===== config.mk =====
export PLATFORM = asap7
export DESIGN_NAME = pwm_drive
export DESIGN_NICKNAME = d
export VERILOG_FILES = /design/src/rtl/pwm_drive.sv
export SDC_FILE = /design/constraint.sdc
export NUM_CORES = 1
export LEC_CHECK = 0
export ABC_AREA = 0
export BUFFER_PORTS_ARGS = -buffer_cell BUFx2_ASAP7_75t_R
export CORE_MARGIN = 1.5
export CORE_UTILIZATION = 65
export CORNER = WC
export CTS_CLUSTER_DIAMETER = 8
export CTS_CLUSTER_SIZE = 8
export DETAILED_ROUTE_END_ITERATION = 8
export GPL_ROUTABILITY_DRIVEN = 0
export GPL_TIMING_DRIVEN = 0
export PLACE_DENSITY_LB_ADDON = 0.25
export SETUP_SLACK_MARGIN = 20.0
export SLEW_MARGIN = 20
export SYNTH_ARGS = -nofsm -noshare
export SYNTH_HDL_FRONTEND = slang
export SYNTH_SLANG_ARGS = --single-unit
export TNS_END_PERCENT = 20

===== constraint.sdc =====
# times in ps, capacitances in fF
create_clock -name clk -period 710 [get_ports clk]
set_input_delay 35.5 -clock clk [delete_from_list [all_inputs] [get_ports clk]]
set_output_delay 35.5 -clock clk [all_outputs]
set_load 1 [all_outputs]

===== src/rtl/pwm_drive.sv =====
// Signed-duty PWM driver for one H-bridge channel; duty is latched once per period.
// Build option: define PWM_DEADTIME_EN to mask pwm_o for `dead` cycles after a reversal.
`ifndef PID_RES
`define PID_RES 16
`endif

module pwm_drive #(
  parameter int nbits = `PID_RES,
  parameter int presc = 4,
  parameter int dead  = 16
) (
  input  logic                    clk,
  input  logic                    rst,
  input  logic                    clr,
  input  logic                    en,
  input  logic signed [nbits-1:0] duty_i,
  output logic                    pwm_o,
  output logic                    dir_o,
  output logic                    upd_o,
  output logic                    sat_o
);

  localparam int CW = nbits - 1;
  localparam int PW = (presc > 1) ? $clog2(presc) : 1;
  localparam logic [CW-1:0]           TOP      = {CW{1'b1}};
  localparam logic [CW-1:0]           CNT_LAST = TOP - CW'(1);
  localparam logic [PW-1:0]           PRE_LAST = PW'(presc - 1);
  localparam logic signed [nbits-1:0] DUTY_MIN = {1'b1, {CW{1'b0}}};

  // state | meaning
  // IDLE  | counters parked at 0, pwm low, dir held
  // RUN   | counting, pwm = cnt < mag
  // DEAD  | counting, pwm forced low after a reversal (PWM_DEADTIME_EN only)
`ifdef PWM_DEADTIME_EN
  typedef enum logic [1:0] {S_IDLE, S_RUN, S_DEAD} state_t;
  localparam logic [7:0] DEAD_LOAD = 8'(dead - 1);
`else
  typedef enum logic {S_IDLE, S_RUN} state_t;
`endif

  state_t                    state_q, state_d;
  logic [PW-1:0]             pre_q, pre_d;
  logic [CW-1:0]             cnt_q, cnt_d;
  logic signed [nbits-1:0]   duty_q, duty_d;
  logic [CW-1:0]             mag_q, mag_d;
  logic                      dir_q, dir_d;
  logic                      upd_q, upd_d;
  logic                      pwm_q, pwm_d;
  logic                      wrap;
  logic                      latch;
  logic                      new_dir;
`ifdef PWM_DEADTIME_EN
  logic [7:0]                dead_q, dead_d;
`else
  logic                      unused_dead;
  assign unused_dead = (dead == 0);
`endif

  // The most negative duty has no positive counterpart; clip it to full scale.
  function automatic logic [CW-1:0] mag_of(input logic signed [nbits-1:0] d);
    if (d == DUTY_MIN) return TOP;
    return d[nbits-1] ? CW'(-d) : CW'(d);
  endfunction

  assign wrap = (pre_q == PRE_LAST) && (cnt_q == CNT_LAST);

  always_comb begin
    state_d = state_q;
    pre_d   = pre_q;
    cnt_d   = cnt_q;
    duty_d  = duty_q;
    mag_d   = mag_q;
    dir_d   = dir_q;
    upd_d   = 1'b0;
    pwm_d   = 1'b0;
    latch   = 1'b0;
    new_dir = dir_q;
`ifdef PWM_DEADTIME_EN
    dead_d  = dead_q;
`endif
    if (duty_i[nbits-1]) begin
      new_dir = 1'b1;
    end else if (duty_i != '0) begin
      new_dir = 1'b0;
    end

    case (state_q)
      S_IDLE: begin
        pre_d = '0;
        cnt_d = '0;
        if (en) begin
          state_d = S_RUN;
          latch   = 1'b1;
        end
      end
      default: begin
        if (!en) begin
          state_d = S_IDLE;
          pre_d   = '0;
          cnt_d   = '0;
        end else begin
          if (pre_q == PRE_LAST) begin
            pre_d = '0;
            cnt_d = wrap ? '0 : cnt_q + CW'(1);
          end else begin
            pre_d = pre_q + PW'(1);
          end
          pwm_d = (state_q == S_RUN) && (cnt_q < mag_q);
          latch = wrap;
`ifdef PWM_DEADTIME_EN
          if (state_q == S_DEAD) begin
            if (dead_q == 8'd0) state_d = S_RUN;
            else                dead_d  = dead_q - 8'd1;
          end
          // A reversal also restarts the mask when one is already running.
          if (wrap && (new_dir != dir_q) && (mag_of(duty_i) != '0)) begin
            state_d = S_DEAD;
            dead_d  = DEAD_LOAD;
          end
`endif
        end
      end
    endcase

    if (latch) begin
      duty_d = duty_i;
      mag_d  = mag_of(duty_i);
      dir_d  = new_dir;
      upd_d  = 1'b1;
    end
  end

  always_ff @(posedge clk or negedge rst) begin
    if (!rst) begin
      state_q <= S_IDLE;
      pre_q   <= '0;
      cnt_q   <= '0;
      duty_q  <= '0;
      mag_q   <= '0;
      dir_q   <= 1'b0;
      upd_q   <= 1'b0;
      pwm_q   <= 1'b0;
    end else if (clr) begin
      state_q <= S_IDLE;
      pre_q   <= '0;
      cnt_q   <= '0;
      duty_q  <= '0;
      mag_q   <= '0;
      dir_q   <= 1'b0;
      upd_q   <= 1'b0;
      pwm_q   <= 1'b0;
    end else begin
      state_q <= state_d;
      pre_q   <= pre_d;
      cnt_q   <= cnt_d;
      duty_q  <= duty_d;
      mag_q   <= mag_d;
      dir_q   <= dir_d;
      upd_q   <= upd_d;
      pwm_q   <= pwm_d;
    end
  end

`ifdef PWM_DEADTIME_EN
  always_ff @(posedge clk or negedge rst) begin
    if (!rst) begin
      dead_q <= '0;
    end else if (clr) begin
      dead_q <= '0;
    end else begin
      dead_q <= dead_d;
    end
  end
`endif

  assign pwm_o = pwm_q;
  assign dir_o = dir_q;
  assign upd_o = upd_q;
  assign sat_o = (duty_q == DUTY_MIN);

endmodule


==> results.txt, run 1 <==
Clock latency on the worst-skew pair, taken at its later pin, is 87 ps. The net switching power figure was 0.0351 mW; the final critical-path setup slack was 152 ps. The run gives 1 as the total of warnings raised by yosys.

Internal power comes to 0.0703 mW. Synthesis inferred 52 register bits. The min-delay analysis places its worst path in the category in -> reg. The type of the worst setup path was reg -> reg.

Walking the worst path, the cells encountered are OR3x1, OR5x1, OR5x2, OR2x2, NAND2x1, OA211x2, BUFx3. The total overflow left after global routing is 0. The number of endpoints failing setup at the final stage was 0; the height of the die was 11.1 µm. The summed negative setup slack over all endpoints came out at 0 ps.

The buffer and inverter count on the worst path is 1, and the fill cell total of the finished layout is 284. The number of nets in the layout was 410; the number of buffers added by the clock tree synthesis step was 5. The part of the Yosys area used for sequential elements is 46.5%, and the hold violation total from the final report is 0. The part of the total power dissipated in the clock network came out at 31.0%. The highest attainable clock frequency came out at 1790 MHz.

For the static power due to leakage, the log shows 483 nW. The relative contribution of sequential cells to total power was 44.3%; the power density over the cells was 2060 mW/mm². For the violation count after the first detailed-routing iteration, the log shows 98. The clock root buffer was BUFx2_ASAP7_75t_R. Setup repair after global routing left no endpoint under its margin. For the share of power burned in combinational logic, the log shows 24.7%. The share of layout cells above drive strength 1 is 38.6%.

The tool flagged a number of max-cap violations equal to 0. Of all nets on the critical path, the largest fanout is 6. The tools report the global-route wire length before repair as 1320 µm. Area added between synthesis and finish: 21.1%. The worst setup path is launched from a flip-flop. Using the TritonRoute via totals, the vias-per-cell ratio works out to 6.93. The number of H-tree levels came out at 2. After detailed routing, the average wire length per cell comes to 1.88 µm. For the detailed placer's ending HPWL, the log shows 617 µm. The clock passes through at most 2 buffers.

Wire segments on M3 add up to 440 µm in the final route. DFFASRHQNx1_ASAP7_75t_R takes more of the synthesized area than any other cell. STA classifies the critical path endpoint as a flip-flop. The logs give 0.000806 V for the peak supply drop and 0 for the number of remaining DRC errors.

The run gives 123 µm² as the die footprint. The slew at the pin closest to its max-slew limit came out at 99.7 ps. Summing over every cut layer, the via total after detailed routing is 3113.

The CTS clock-pin slew for the worst setup and hold paths was 68 ps. The worst pin sits at a relative slew slack of 68.8%. Share of flip-flops with an asynchronous set or reset after synthesis: 100%. 0 antenna diodes ended up in the layout. TritonCTS built the clock tree.

The floorplan has 29 rows. The number of setup buffers added after CTS is 0. The time the worst path needs with I/O delays and setup is 558 ps, and the M2 layer wirelength in the final routing is 276 µm. The part of the cycle the worst path needs was 78.6%. Prior to clock tree synthesis, the placed netlist has a worst setup slack of 172 ps.

The synthesized area is 42.4 µm², and the largest incremental delay on the critical path is 139 ps. The number of iterations in the first detailed-routing pass was 4; the post-CTS resize count was 0. Net switching is 33.1% of the power. Cells fill 81.5% of the core in the end.

The post-synthesis average cell area was 0.153 µm². Ranked by total cell area, the synthesized netlist is headed by DFFASRHQNx1_ASAP7_75t_R 46%, AO22x1_ASAP7_75t_R 5.6%, INVx1_ASAP7_75t_R 4.7%. In this run, distinct cell masters in the synthesized netlist total 39. The slowest stage cell on the critical path is DFFASRHQNx1_ASAP7_75t_R. The tools report the largest net degree at the start of global routing as 21.

Clock tree synthesis found a total of 52 sinks. For the number of global-route vias before repair, the log shows 2865. Clock skew on the completed layout was measured at 9.71 ps.

Routed length on M4: 96 µm. The overall die width was 11.1 µm. The core region is 63.0 µm². Number of input and output port buffers inserted: 22.

The share of Yosys cell area claimed by the top area cell type was 46.5%; the all-layer global routing usage was 8.21%. Among all flip-flop cells after synthesis, the most frequent one is DFFASRHQNx1_ASAP7_75t_R. The synthesized instance count is 278, and the number of max-slew violations in the final report is 0.

The logs give 772 ps for the required time at the endpoint of the critical path and 67.3% for the initial core utilization. At the worst endpoint, the arrival time is 620 ps. The flow ran to the end, and the final reports show no timing, DRC or antenna violations. The number of routed nets with antenna violations came out at 0.

In this run the count of I/O pins placed on the die edge is 24. Broken down by cell family, the worst path's largest delay share belongs to simple AND/OR/NAND/NOR gates. After detailed routing, the total wire length is 844 µm.
==> cells in the final DEF (no fill, tap or decap), drive strengths merged, types with 3 or more instances in the layout <==
| cell | count |
|---|---|
| AND4 | 5 |
| NAND2 | 16 |
| OR3 | 11 |
| NOR2 | 3 |
| OR4 | 4 |
| OAI21 | 5 |
| AND2 | 6 |
| DFFASRHQN | 52 |
| XOR2 | 9 |
| AO22 | 18 |
| XNOR2 | 12 |
| AOI22 | 3 |
| INV | 47 |
| AND3 | 15 |
| TIEHI | 52 |
| BUF | 75 |
| OA211 | 4 |
| AO221 | 15 |
| OA21 | 10 |
| OR5 | 4 |
| OR2 | 11 |
==> metrics by stage <==
step,area [µm²],power [mW],cells,hold slack [ps]
4_1_cts,51.0,0.105,444,0.00774
5_1_grt,51.4,0.109,449,0.0441
2_1_floorplan,44.7,0.0652,329,7.25
3_3_place_gp,48.0,0.0706,409,78.6
3_5_place_dp,48.5,0.0717,411,44.8
6_report,51.4,0.106,449,6.80
==> area by class of cell <==
cell class                      instances  area [µm²]  area share, %
Multi-Input combinational cell        165        19.5           38.0
Timing Repair Buffer                   54        4.30           8.37
Buffer                                 14        1.12           2.19
Inverter                               46        2.01           3.92
Clock inverter                          1      0.0729          0.142
Tie cell                               52        2.27           4.43
Tap cell                               58        1.69           3.29
Sequential cell                        52        19.7           38.4
Clock buffer                            7       0.642           1.25
==> sequential cells by signal, indices dropped and copies added (netlist names) <==
signal and cells:
upd_o 1, dir_o 1, pwm_o 1, pre_q 2, state_q 1, mag_q 15
duty_q 16, cnt_q 15
==> power by group through the flow <==
stage	Sequential (mW)	Clock, mW	Combinational, mW
after detailed placement	0.0483	0	0.0234
after global routing	0.0471	0.0348	0.0273
after global placement	0.0482	0	0.0223
after CTS	0.0469	0.0328	0.0252
final	0.0469	0.0328	0.0261
after floorplan	0.0480	0	0.0172
==> metal layers <==
metal | vias to the layer above | part of all wire, % | global-route usage (%)
M5 | 0 | 3.6 | 2.26
M7 | - | 0 | 0
M1 | 1143 | - | -
M2 | 1693 | 33 | 17.8
M6 | 0 | 0 | 0
M4 | 32 | 11 | 2.12
M3 | 245 | 52 | 17.6
==> kinds of logic (layout without fill, tap and decap cells) <==
kind of cell	after synthesis	count (layout)	share of synthesized area, %
AOI/OAI and AO/OA	66	66	20.6
xor gates and xnor gates	21	21	7.94
adders and majority gates	2	2	0.619
buffers and inverters	60	122	7.39
DFF	52	52	46.5
other	1	52	0.103
and+or+nand+nor	76	76	16.9
==> synthesized netlist by cell type, types with 2 or more instances <==
cell type	n
DFFASRHQNx1_ASAP7_75t_R	52
AND3x2_ASAP7_75t_R	3
AO32x1_ASAP7_75t_R	2
INVx1_ASAP7_75t_R	46
AND2x2_ASAP7_75t_R	6
OR4x1_ASAP7_75t_R	4
MAJx2_ASAP7_75t_R	2
OR2x2_ASAP7_75t_R	10
OA21x2_ASAP7_75t_R	10
XNOR2x2_ASAP7_75t_R	12
OA211x2_ASAP7_75t_R	4
AO21x1_ASAP7_75t_R	2
BUFx2_ASAP7_75t_R	11
OR5x2_ASAP7_75t_R	2
AND4x1_ASAP7_75t_R	5
XOR2x2_ASAP7_75t_R	9
AO222x2_ASAP7_75t_R	2
OR5x1_ASAP7_75t_R	2
NAND2x1_ASAP7_75t_R	16
AOI22x1_ASAP7_75t_R	3
AO22x1_ASAP7_75t_R	18
AO221x2_ASAP7_75t_R	10
AND3x1_ASAP7_75t_R	11
AO221x1_ASAP7_75t_R	5
BUFx4f_ASAP7_75t_R	2
OAI21x1_ASAP7_75t_R	5
OR3x1_ASAP7_75t_R	10
NOR2x1_ASAP7_75t_R	3
==> timing repair <==
action,4_1_cts,5_1_grt
setup endpoints to repair,0,0
hold buffers,25,5
hold endpoints to repair,67,5
==> path summary, 6_finish.rpt <==
kind / end / depth (start not counted) / startpoint / slack [ps]
worst max-delay path: cnt_q[12] / 7 / cnt_q[1] / 152
worst min-delay path: duty_q[5] / 3 / duty_i[5] / 7
worst max register to register: cnt_q[12] / 7 / cnt_q[1] / 152
worst min register to register: duty_q[15] / 2 / duty_q[15] / 99
max in group asynchronous: duty_q[10] / 5 / rst / 628
min in group asynchronous: duty_q[3] / 5 / rst / 19
==> tightest hold or removal path, stage by stage <==
cell and delay, ps:
BUFx2_ASAP7_75t_R 23, BUFx2_ASAP7_75t_R 33, AO22x1_ASAP7_75t_R 35
(Power assumes the default switching activity.)
==> run 2: changes to the inputs <==
Settings changed: ABC_AREA 0 to 1, CORE_UTILIZATION 65 to 55.
Clock period 710 ps to 448 ps, I/O delays scaled along.
==> run 2 against run 1 <==
  * Clock power rose by 59%
  * Cell count rose by 31%
  * Setup slack got worse by 120 ps
  * Maximum frequency rose by 33%
  * Clock skew rose by 1.4 ps
  * Via count rose by 15%
  * Sequential cell count did not move
  * Sequential share of layout area fell by 7.7 points
  * Combinational power rose by 100%
  * Die area rose by 32%
  * Count of clock-buffer cells in the layout fell by 2
  * Critical path type unchanged
==> results.txt, run 2 <==
The run finished with clean final reports. Setup repair after global routing could not meet its margin everywhere. For the residual overflow from global routing, the log shows 0 (unchanged). TritonCTS built the clock tree. The wire length per cell was 1.59 µm (-15%); the number of primary I/O pins was 24 (unchanged).

The static power due to leakage was 629 nW (+30%). The logs give 37 (-62%) for the violation count after the first detailed-routing iteration and 589 (+31%) for the post-layout instance count excluding filler cells. Most common library cell in the layout ignoring fill and taps: BUFx2_ASAP7_75t_R.

Library cell with the highest instance count after synthesis: INVx1_ASAP7_75t_R. The tools report the M2 layer wirelength in the final routing as 334 µm (+21%). The largest incremental delay on the critical path was 130 ps (-9 ps); the height of the die was 12.7 µm (+15%). The slew at the pin closest to its max-slew limit is 125 ps (+25.1 ps). For this design, the slowest cell found on the critical path is DFFASRHQNx1_ASAP7_75t_R. The simple-gate share of the synthesized area was 29.6% (+13 points); the largest fanout of any net on the critical path was 6 (unchanged). The worst setup path is launched from a flip-flop. The type of the worst min-delay path is in -> reg. The CTS clock-pin slew for the worst setup and hold paths was 83 ps (+15 ps); the fill cell total of the finished layout was 464 (+63%).

The tools report the total number of vias as 3577 (+15%). The switching portion of total power is 39.9% (+6.7 points), and the post-placement cell count is 514 (+25%). The synthesized area is 51.9 µm² (+22%). The adder-cell share of the synthesized area came out at 0.758% (+0.14 points).

The sum of M3 wire segment lengths after detailed routing came out at 527 µm (+20%). Among the stages of the critical path, the cell type that occurs most often is OAI21x1_ASAP7_75t_R. The global-route wire length before repair is 1610 µm (+22%), and the number of max-slew violations in the final report is 0 (unchanged). The required time at the endpoint of the critical path came out at 510 ps (-262 ps).

The largest net degree at the start of global routing was 21 (unchanged); the total inserted antenna cells was 0 (unchanged). For the routed length on M4, the log shows 56 µm (-42%). The post-synthesis average cell area was 0.141 µm² (-7.8%); the detailed placer's ending HPWL was 732 µm (+19%). The endpoint class of the critical path was a flip-flop. The net switching power figure came out at 0.0717 mW (+100%). Walking the worst path, the cells encountered are NOR2x1, NAND3x1, INVx1, AOI21x1, NOR2x2, BUFx6f, OAI21x1, BUFx2, OAI21x1. The finished layout cell area came out at 64.2 µm² (+25%). Flip-flop and latch count after synthesis: 52 (unchanged). The run gives 41.9% (-2.4 points) as the relative contribution of sequential cells to total power. The critical path is of the reg -> reg type. The logs give 92 ps (+5 ps) for the clock latency on the worst-skew pair and 0.107 mW (+53%) for the internal power.

The run gives 7.38% (-0.83 points) as the all-layer global routing usage. The share of Yosys cell area claimed by the top area cell type is 38.0% (-8.5 points). The top cell types in the final layout, fill and taps aside, are 87 x BUFx2_ASAP7_75t_R, 55 x INVx1_ASAP7_75t_R, 52 x DFFASRHQNx1_ASAP7_75t_R, 52 x TIEHIx1_ASAP7_75t_R, 41 x NAND2x1_ASAP7_75t_R. The clock root buffer was BUFx2_ASAP7_75t_R. Time the worst path needs with I/O delays and setup: 421 ps (-138 ps). The maximum root-to-sink buffer count was 2 (unchanged). By area the synthesized netlist is led by DFFASRHQNx1_ASAP7_75t_R 38%, NAND2x1_ASAP7_75t_R 6.9%, OAI22x1_ASAP7_75t_R 6.7%.

The clock skew after layout came out at 11.1 ps (+1.44 ps). The logs give 31 (-21%) for the number of distinct library cells after synthesis and 1 (unchanged) for the total of warnings raised by yosys. The number of buffers added by the clock tree synthesis step is 5 (unchanged).

The area share of xor/xnor cells in the synthesized design works out to 3.09% (-4.8 points). For the footprint of the multi-input gates, the log shows 28.2 µm² (+44%). The run gives 0 (unchanged) as the number of routed nets with antenna violations.

The compound-gate portion of the synthesized area was 20.8% (+0.19 points). The share of layout cells above drive strength 1 was 31.8% (-6.8 points); the number of global-route vias before repair was 3520 (+23%). For the number of iterations in the first detailed-routing pass, the log shows 3 (-1). The number of remaining DRC errors is 0 (unchanged).

The arrival time of the worst setup path came out at 483 ps (-137 ps). Signal routing reaches up to M5. Number of input and output port buffers inserted: 22 (unchanged).

The run gives 29.1% (-1.9 points) as the part of the total power dissipated in the clock network. The biggest area contributor in the post-synthesis netlist is DFFASRHQNx1_ASAP7_75t_R. The worst slew margin relative to its limit was 61.0% (-7.8 points). The overall die width was 12.7 µm (+15%). For the highest attainable clock frequency, the log shows 2380 MHz (+33%). The most used flip-flop cell after synthesis is DFFASRHQNx1_ASAP7_75t_R. The peak supply drop came out at 0.00134 V (+66%). The combinational family with the most area after synthesis is simple AND/OR/NAND/NOR gates.

The die footprint was 162 µm² (+32%). The number of vias per cell works out to 6.07 (-12%). The flip-flop count of the largest register after layout came out at 16 (unchanged). The area after detailed placement was 58.3 µm² (+20%); the share of flip-flops with an asynchronous set or reset after synthesis was 100% (unchanged).

The tools report the number of endpoints failing setup at the final stage as 0 (unchanged). The initial core utilization came out at 56.8% (-11 points). The tools report the number of nets in the layout as 538 (+31%).

The hold violation total from the final report was 0 (unchanged); the part of the cycle the worst path needs was 93.9% (+15 points). The area growth from synthesis to layout is 23.7%. In the final layout, the registers with the most flip-flops are duty_q x16, cnt_q x15, mag_q x15.

The total chip power is 0.180 mW (+70%). The run gives 2 (unchanged) as the number of H-tree levels. The register with the most flip-flops was duty_q. The sequential standard cell area was 19.7 µm² (unchanged). The tools report the synthesized instance count as 369 (+33%).

Sorting the synthesized cells by how often they occur yields 55 x INVx1_ASAP7_75t_R, 52 x DFFASRHQNx1_ASAP7_75t_R, 41 x NAND2x1_ASAP7_75t_R. The total detailed-routing wirelength is 936 µm (+11%), and the share of power burned in combinational logic is 29.0% (+4.3 points). Total number of clock tree sinks: 52 (unchanged). For the number of rows created at floorplan, the log shows 35 (+21%). The logs give 0 (unchanged) for the count of max-cap constraint violations and 38.0% (-8.5 points) for the part of the Yosys area used for sequential elements. The power density over the cells is 2800 mW/mm² (+36%), and the core outline area is 91.3 µm² (+45%).
-- run 2: cell count changes after synthesis, sizes merged, moves of 11 or more --
cell | previous run | this run
NOR2 | 3 | 45
NAND2 | 16 | 48
OAI21 | 5 | 26
AOI21 | 1 | 16
INV | 46 | 62
NAND3 | 0 | 12
AO221 | 15 | 0
OR3 | 11 | 0
OAI22 | 1 | 24
AO22 | 18 | 0
-- run 2: cell type report --
cell class / instances / area share [%]
clock inverters: 3 / 0.840
plain buffers: 7 / 1.68
inverters: 62 / 4.56
clock buffers: 5 / 0.568
tie cells: 52 / 3.54
repair buffers: 91 / 11.1
well taps: 70 / 3.18
multi-input cells: 247 / 43.9
flip-flops and latches: 52 / 30.7
-- run 2: cell families (layout without fill, tap and decap cells) --
group           after synthesis  in the layout
compound gates               87             87
xor+xnor                     10             10
buf+inv                      69            168
simple gates                147            147
other cells                   1             52
flops                        52             52
fa+ha+maj                     3              3
-- run 2: routing by layer --
layer  GRT usage (%)  vias up
M7                 0        -
M1                 -     1445
M6                 0        0
M3              16.9      132
M5              1.57        0
M4              1.82       15
M2              15.2     1985
-- run 2: worst max-delay path: cells and delay by family, from the launching register on --
kind	cells	cell delay, ps
and+or+nand+nor	3	106
AOI/OAI and AO/OA	3	57
buffers and inverters	3	97
DFF	1	130
-- run 2: power by group through the flow --
stage / logic (mW) / clock network, mW / registers, mW
after CTS: 0.0514 / 0.0529 / 0.0753
after global placement: 0.0438 / 0 / 0.0774
after floorplan: 0.0352 / 0 / 0.0770
after detailed placement: 0.0453 / 0 / 0.0776
final: 0.0522 / 0.0523 / 0.0752
after global routing: 0.0551 / 0.0565 / 0.0757
-- run 2: final timing paths --
path                       cells past startpoint        from    endpoint  slack (ps)
max                                            9    cnt_q[8]   mag_q[14]          27
min                                            5  duty_i[12]  duty_q[12]           6
max reg2reg                                    9    cnt_q[8]   mag_q[14]          27
min reg2reg                                    1  duty_q[15]  duty_q[15]          79
max in group asynchronous                      7         rst   duty_q[1]         277
min in group asynchronous                      5         rst   cnt_q[10]          17
-- run 2: timing repair --
item | CTS | global route
pin swaps | 2 | 1
gates resized for setup | 0 | 2
cloned | 0 | 0
hold endpoints to repair | 65 | 2
setup buffers | 13 | 6
setup endpoints to repair | 39 | 16
hold buffers | 46 | 2
-- run 2: per-stage QoR --
stage | setup TNS (ps) | utilization [%] | hold WS, ps | worst slack [ps]
3_3_place_gp | -198 | 63.3 | 57.3 | -12.0
2_1_floorplan | 0 | - | -5.85 | 25.1
4_1_cts | 0 | 69.6 | 2.88 | 14.2
6_report | 0 | 70.3 | 6.13 | 27.1
5_1_grt | 0 | 70.3 | 1.04 | 13.8
3_5_place_dp | -302 | 63.8 | 33.3 | -17.4
==> run 3: changes to the inputs <==
Settings changed: ABC_AREA 1 to default, CORE_UTILIZATION 55 to 30, SLEW_MARGIN 20 to default.
==> run 3 against run 2 <==
  * The run now ends with setup timing unresolved
  * Sequential power fell by 1%
  * Register-to-register slack got worse by 58 ps
  * First-iteration DRC count rose by 19%
  * Clock skew fell by 6.2 ps
  * Cell count fell by 16%
  * Hold slack improved by 0.29 ps
  * Global-route usage fell by 2.6 points
  * Combinational power fell by 21%
  * Die area rose by 37%
  * Sequential cell count did not move
  * Utilization fell by 31 points
  * Routed wire length fell by 10%
  * Largest power group unchanged
  * Highest routed layer unchanged
==> results.txt, run 3 (synthesis gave the netlist of run 1 again) <==
The flow ran to the end, but the final reports show violations. The final reports fail on setup timing. The overall die width came out at 14.9 µm (+17%). The run gives 2 (unchanged) as the number of H-tree levels. The total detailed-routing wirelength was 841 µm (-10%); the total number of vias was 2962 (-17%). The total number of clock tree sinks was 52 (unchanged); the part of the cycle the worst path needs was 107% (+13 points). The detailed placer's ending HPWL is 609 µm (-17%).

Leaving out fill and tap cells, the most frequent cell in the layout is BUFx2_ASAP7_75t_R. The number of max-slew violations in the final report was 0 (unchanged). The finished layout cell area is 53.9 µm² (-16%), and the number of routed nets with antenna violations is 0 (unchanged).

The logs give -31.3 ps (-58.4 ps) for the final critical-path setup slack and 525 nW (-17%) for the static power due to leakage. The time the worst path needs with I/O delays and setup came out at 479 ps (+58.4 ps). Among the stages of the critical path, the cell type that occurs most often is OR3x1_ASAP7_75t_R. The initial core utilization was 30.8% (-26 points); the area after detailed placement was 49.1 µm² (-16%). In the layout the commonest cells are 77 x BUFx2_ASAP7_75t_R, 52 x DFFASRHQNx1_ASAP7_75t_R, 52 x TIEHIx1_ASAP7_75t_R, 46 x INVx1_ASAP7_75t_R, 18 x AO22x1_ASAP7_75t_R.

The height of the die is 14.9 µm (+17%). Type of the worst min-delay path: in -> reg. The number of input and output port buffers inserted came out at 22 (unchanged). The signal on the critical path passes through OR3x1, OR5x1, OR5x2, OR3x1, NAND2x1, AND3x2. The arrival time of the worst setup path came out at 544 ps (+61 ps).

Setup repair after global routing could not meet its margin everywhere. STA classifies the critical path endpoint as a flip-flop. The peak supply drop was 0.00117 V (-13%); the clock latency on the worst-skew pair was 86 ps (-5 ps). The critical path starts at cnt_q[3].

For the number of primary I/O pins, the log shows 24 (unchanged). The post-layout instance count excluding filler cells was 496 (-16%); the wire length per cell was 1.70 µm (+6.7%). The tools report the all-layer global routing usage as 4.80% (-2.6 points).

The post-placement cell count was 438 (-15%); the share of layout cells above drive strength 1 was 42.0% (+10 points). The area added between synthesis and finish was 27.1%. The tools report the required time at the endpoint of the critical path as 513 ps (+3 ps). In this run the most critical hold path is launched from duty_i[0].

The startpoint class of the critical path was a flip-flop. The logs give 2890 (-18%) for the number of global-route vias before repair and 43 (+23%) for the number of rows created at floorplan. The violation count after the first detailed-routing iteration is 44 (+19%).

The largest incremental delay on the critical path works out to 104 ps (-26 ps). On the critical path, the stage with the largest delay is an instance of DFFASRHQNx1_ASAP7_75t_R. The run gives 2 (unchanged) as the maximum root-to-sink buffer count.

The slew at the pin closest to its max-slew limit was 141 ps (+15.8 ps). The number of iterations in the first detailed-routing pass came out at 4 (+1). The critical path is of the reg -> reg type. The run gives 4.95 ps (-6.19 ps) as the clock skew after layout.

The run gives 0 (unchanged) as the number of remaining DRC errors. Ranked by flip-flop count, first place goes to duty_q. The tools report the count of max-cap constraint violations as 0 (unchanged). The largest fanout of any net on the critical path came out at 4 (-2). For the number of endpoints failing setup at the final stage, the log shows 28 (+28). The number of buffers added by the clock tree synthesis step came out at 5 (unchanged). For the worst slew margin relative to its limit, the log shows 56.1% (-4.9 points). The tools report the residual overflow from global routing as 0 (unchanged).

The CTS clock-pin slew for the worst setup and hold paths came out at 42 ps (-41 ps). TritonCTS built the clock tree. The reg-to-reg startpoint is cnt_q[3]. The power density over the cells came out at 3300 mW/mm² (+18%). The tools report the die footprint as 222 µm² (+37%). The flip-flop count of the largest register after layout is 16 (unchanged), and the number of vias per cell is 5.97 (-1.7%). The run gives 32 (+52%) as the largest net degree at the start of global routing. The run gives 0 (unchanged) as the total inserted antenna cells. The core outline area was 138 µm² (+51%). The global-route wire length before repair is 1390 µm (-13%). For the pre-CTS worst setup slack, the log shows -79.4 ps (-62.0 ps). Clock tree synthesis selected as its root buffer the cell BUFx4_ASAP7_75t_R.

The highest attainable clock frequency is 2090 MHz (-12%), and the hold violation total from the final report is 0 (unchanged). The largest registers in the layout are duty_q x16, cnt_q x15, mag_q x15. The number of nets in the layout is 429 (-20%).
==> run 3: layer usage <==
metal  vias up  wire (µm)  global-route usage [%]
M7           -          0                       0
M6           0          0                       0
M5           0         20                    1.56
M4          20         51                    1.49
M3         110        427                    9.81
M2        1651        341                    10.5
M1        1181          -                       -
==> run 3: worst max-delay path: cells and delay by family, from the launching register on <==
kind             cells  cell delay, ps
flip-flops           1             104
AND/OR/NAND/NOR      6             353
==> run 3: metrics by stage <==
| step | power, mW | hold WS, ps | util [%] | setup TNS (ps) |
|---|---|---|---|---|
| 2_1_floorplan | 0.103 | -5.85 | - | -307 |
| 3_5_place_dp | 0.113 | 42.1 | 35.6 | -1577 |
| 4_1_cts | 0.179 | 2.95 | 39.1 | -586 |
| 3_3_place_gp | 0.112 | 68.0 | 35.4 | -1626 |
| 5_1_grt | 0.186 | 1.90 | 39.1 | -825 |
| 6_report | 0.178 | 6.42 | 39.1 | -410 |
==> run 3: area by class of cell <==
cell class	count	area (µm²)
plain buffers	13	1.15
clock buffers	7	0.860
clock inverters	1	0.0729
fillers	672	84.0
inverters	46	2.01
multi-input cells	165	19.6
flip-flops and latches	52	19.7
well taps	86	2.51
tie cells	52	2.27
repair buffers	74	5.74
==> run 3: final timing paths <==
| kind | end | slack [ps] | cells past startpoint |
|---|---|---|---|
| max | cnt_q[14] | -31 | 6 |
| min | duty_q[0] | 6 | 3 |
| max reg2reg | cnt_q[14] | -31 | 6 |
| min reg2reg | duty_q[15] | 102 | 2 |
| max in group asynchronous | cnt_q[6] | 358 | 5 |
| min in group asynchronous | duty_q[13] | 20 | 5 |
==> run 3: power by group <==
| part | switching [mW] | internal (mW) | total (mW) |
|---|---|---|---|
| Clock | 0.0343 | 0.0283 | 0.0626 |
| Combinational | 0.0189 | 0.0218 | 0.0411 |
| Sequential | 0.00276 | 0.0713 | 0.0742 |
| Total | 0.0560 | 0.121 | 0.178 |
==> run 3: what timing repair did <==
item	4_1_cts	5_1_grt
gates resized for setup	9	1
setup buffers	14	0
hold buffers	36	0
setup endpoints to repair	47	47
pin swaps	11	5
cloned	1	0
hold endpoints to repair	40	0
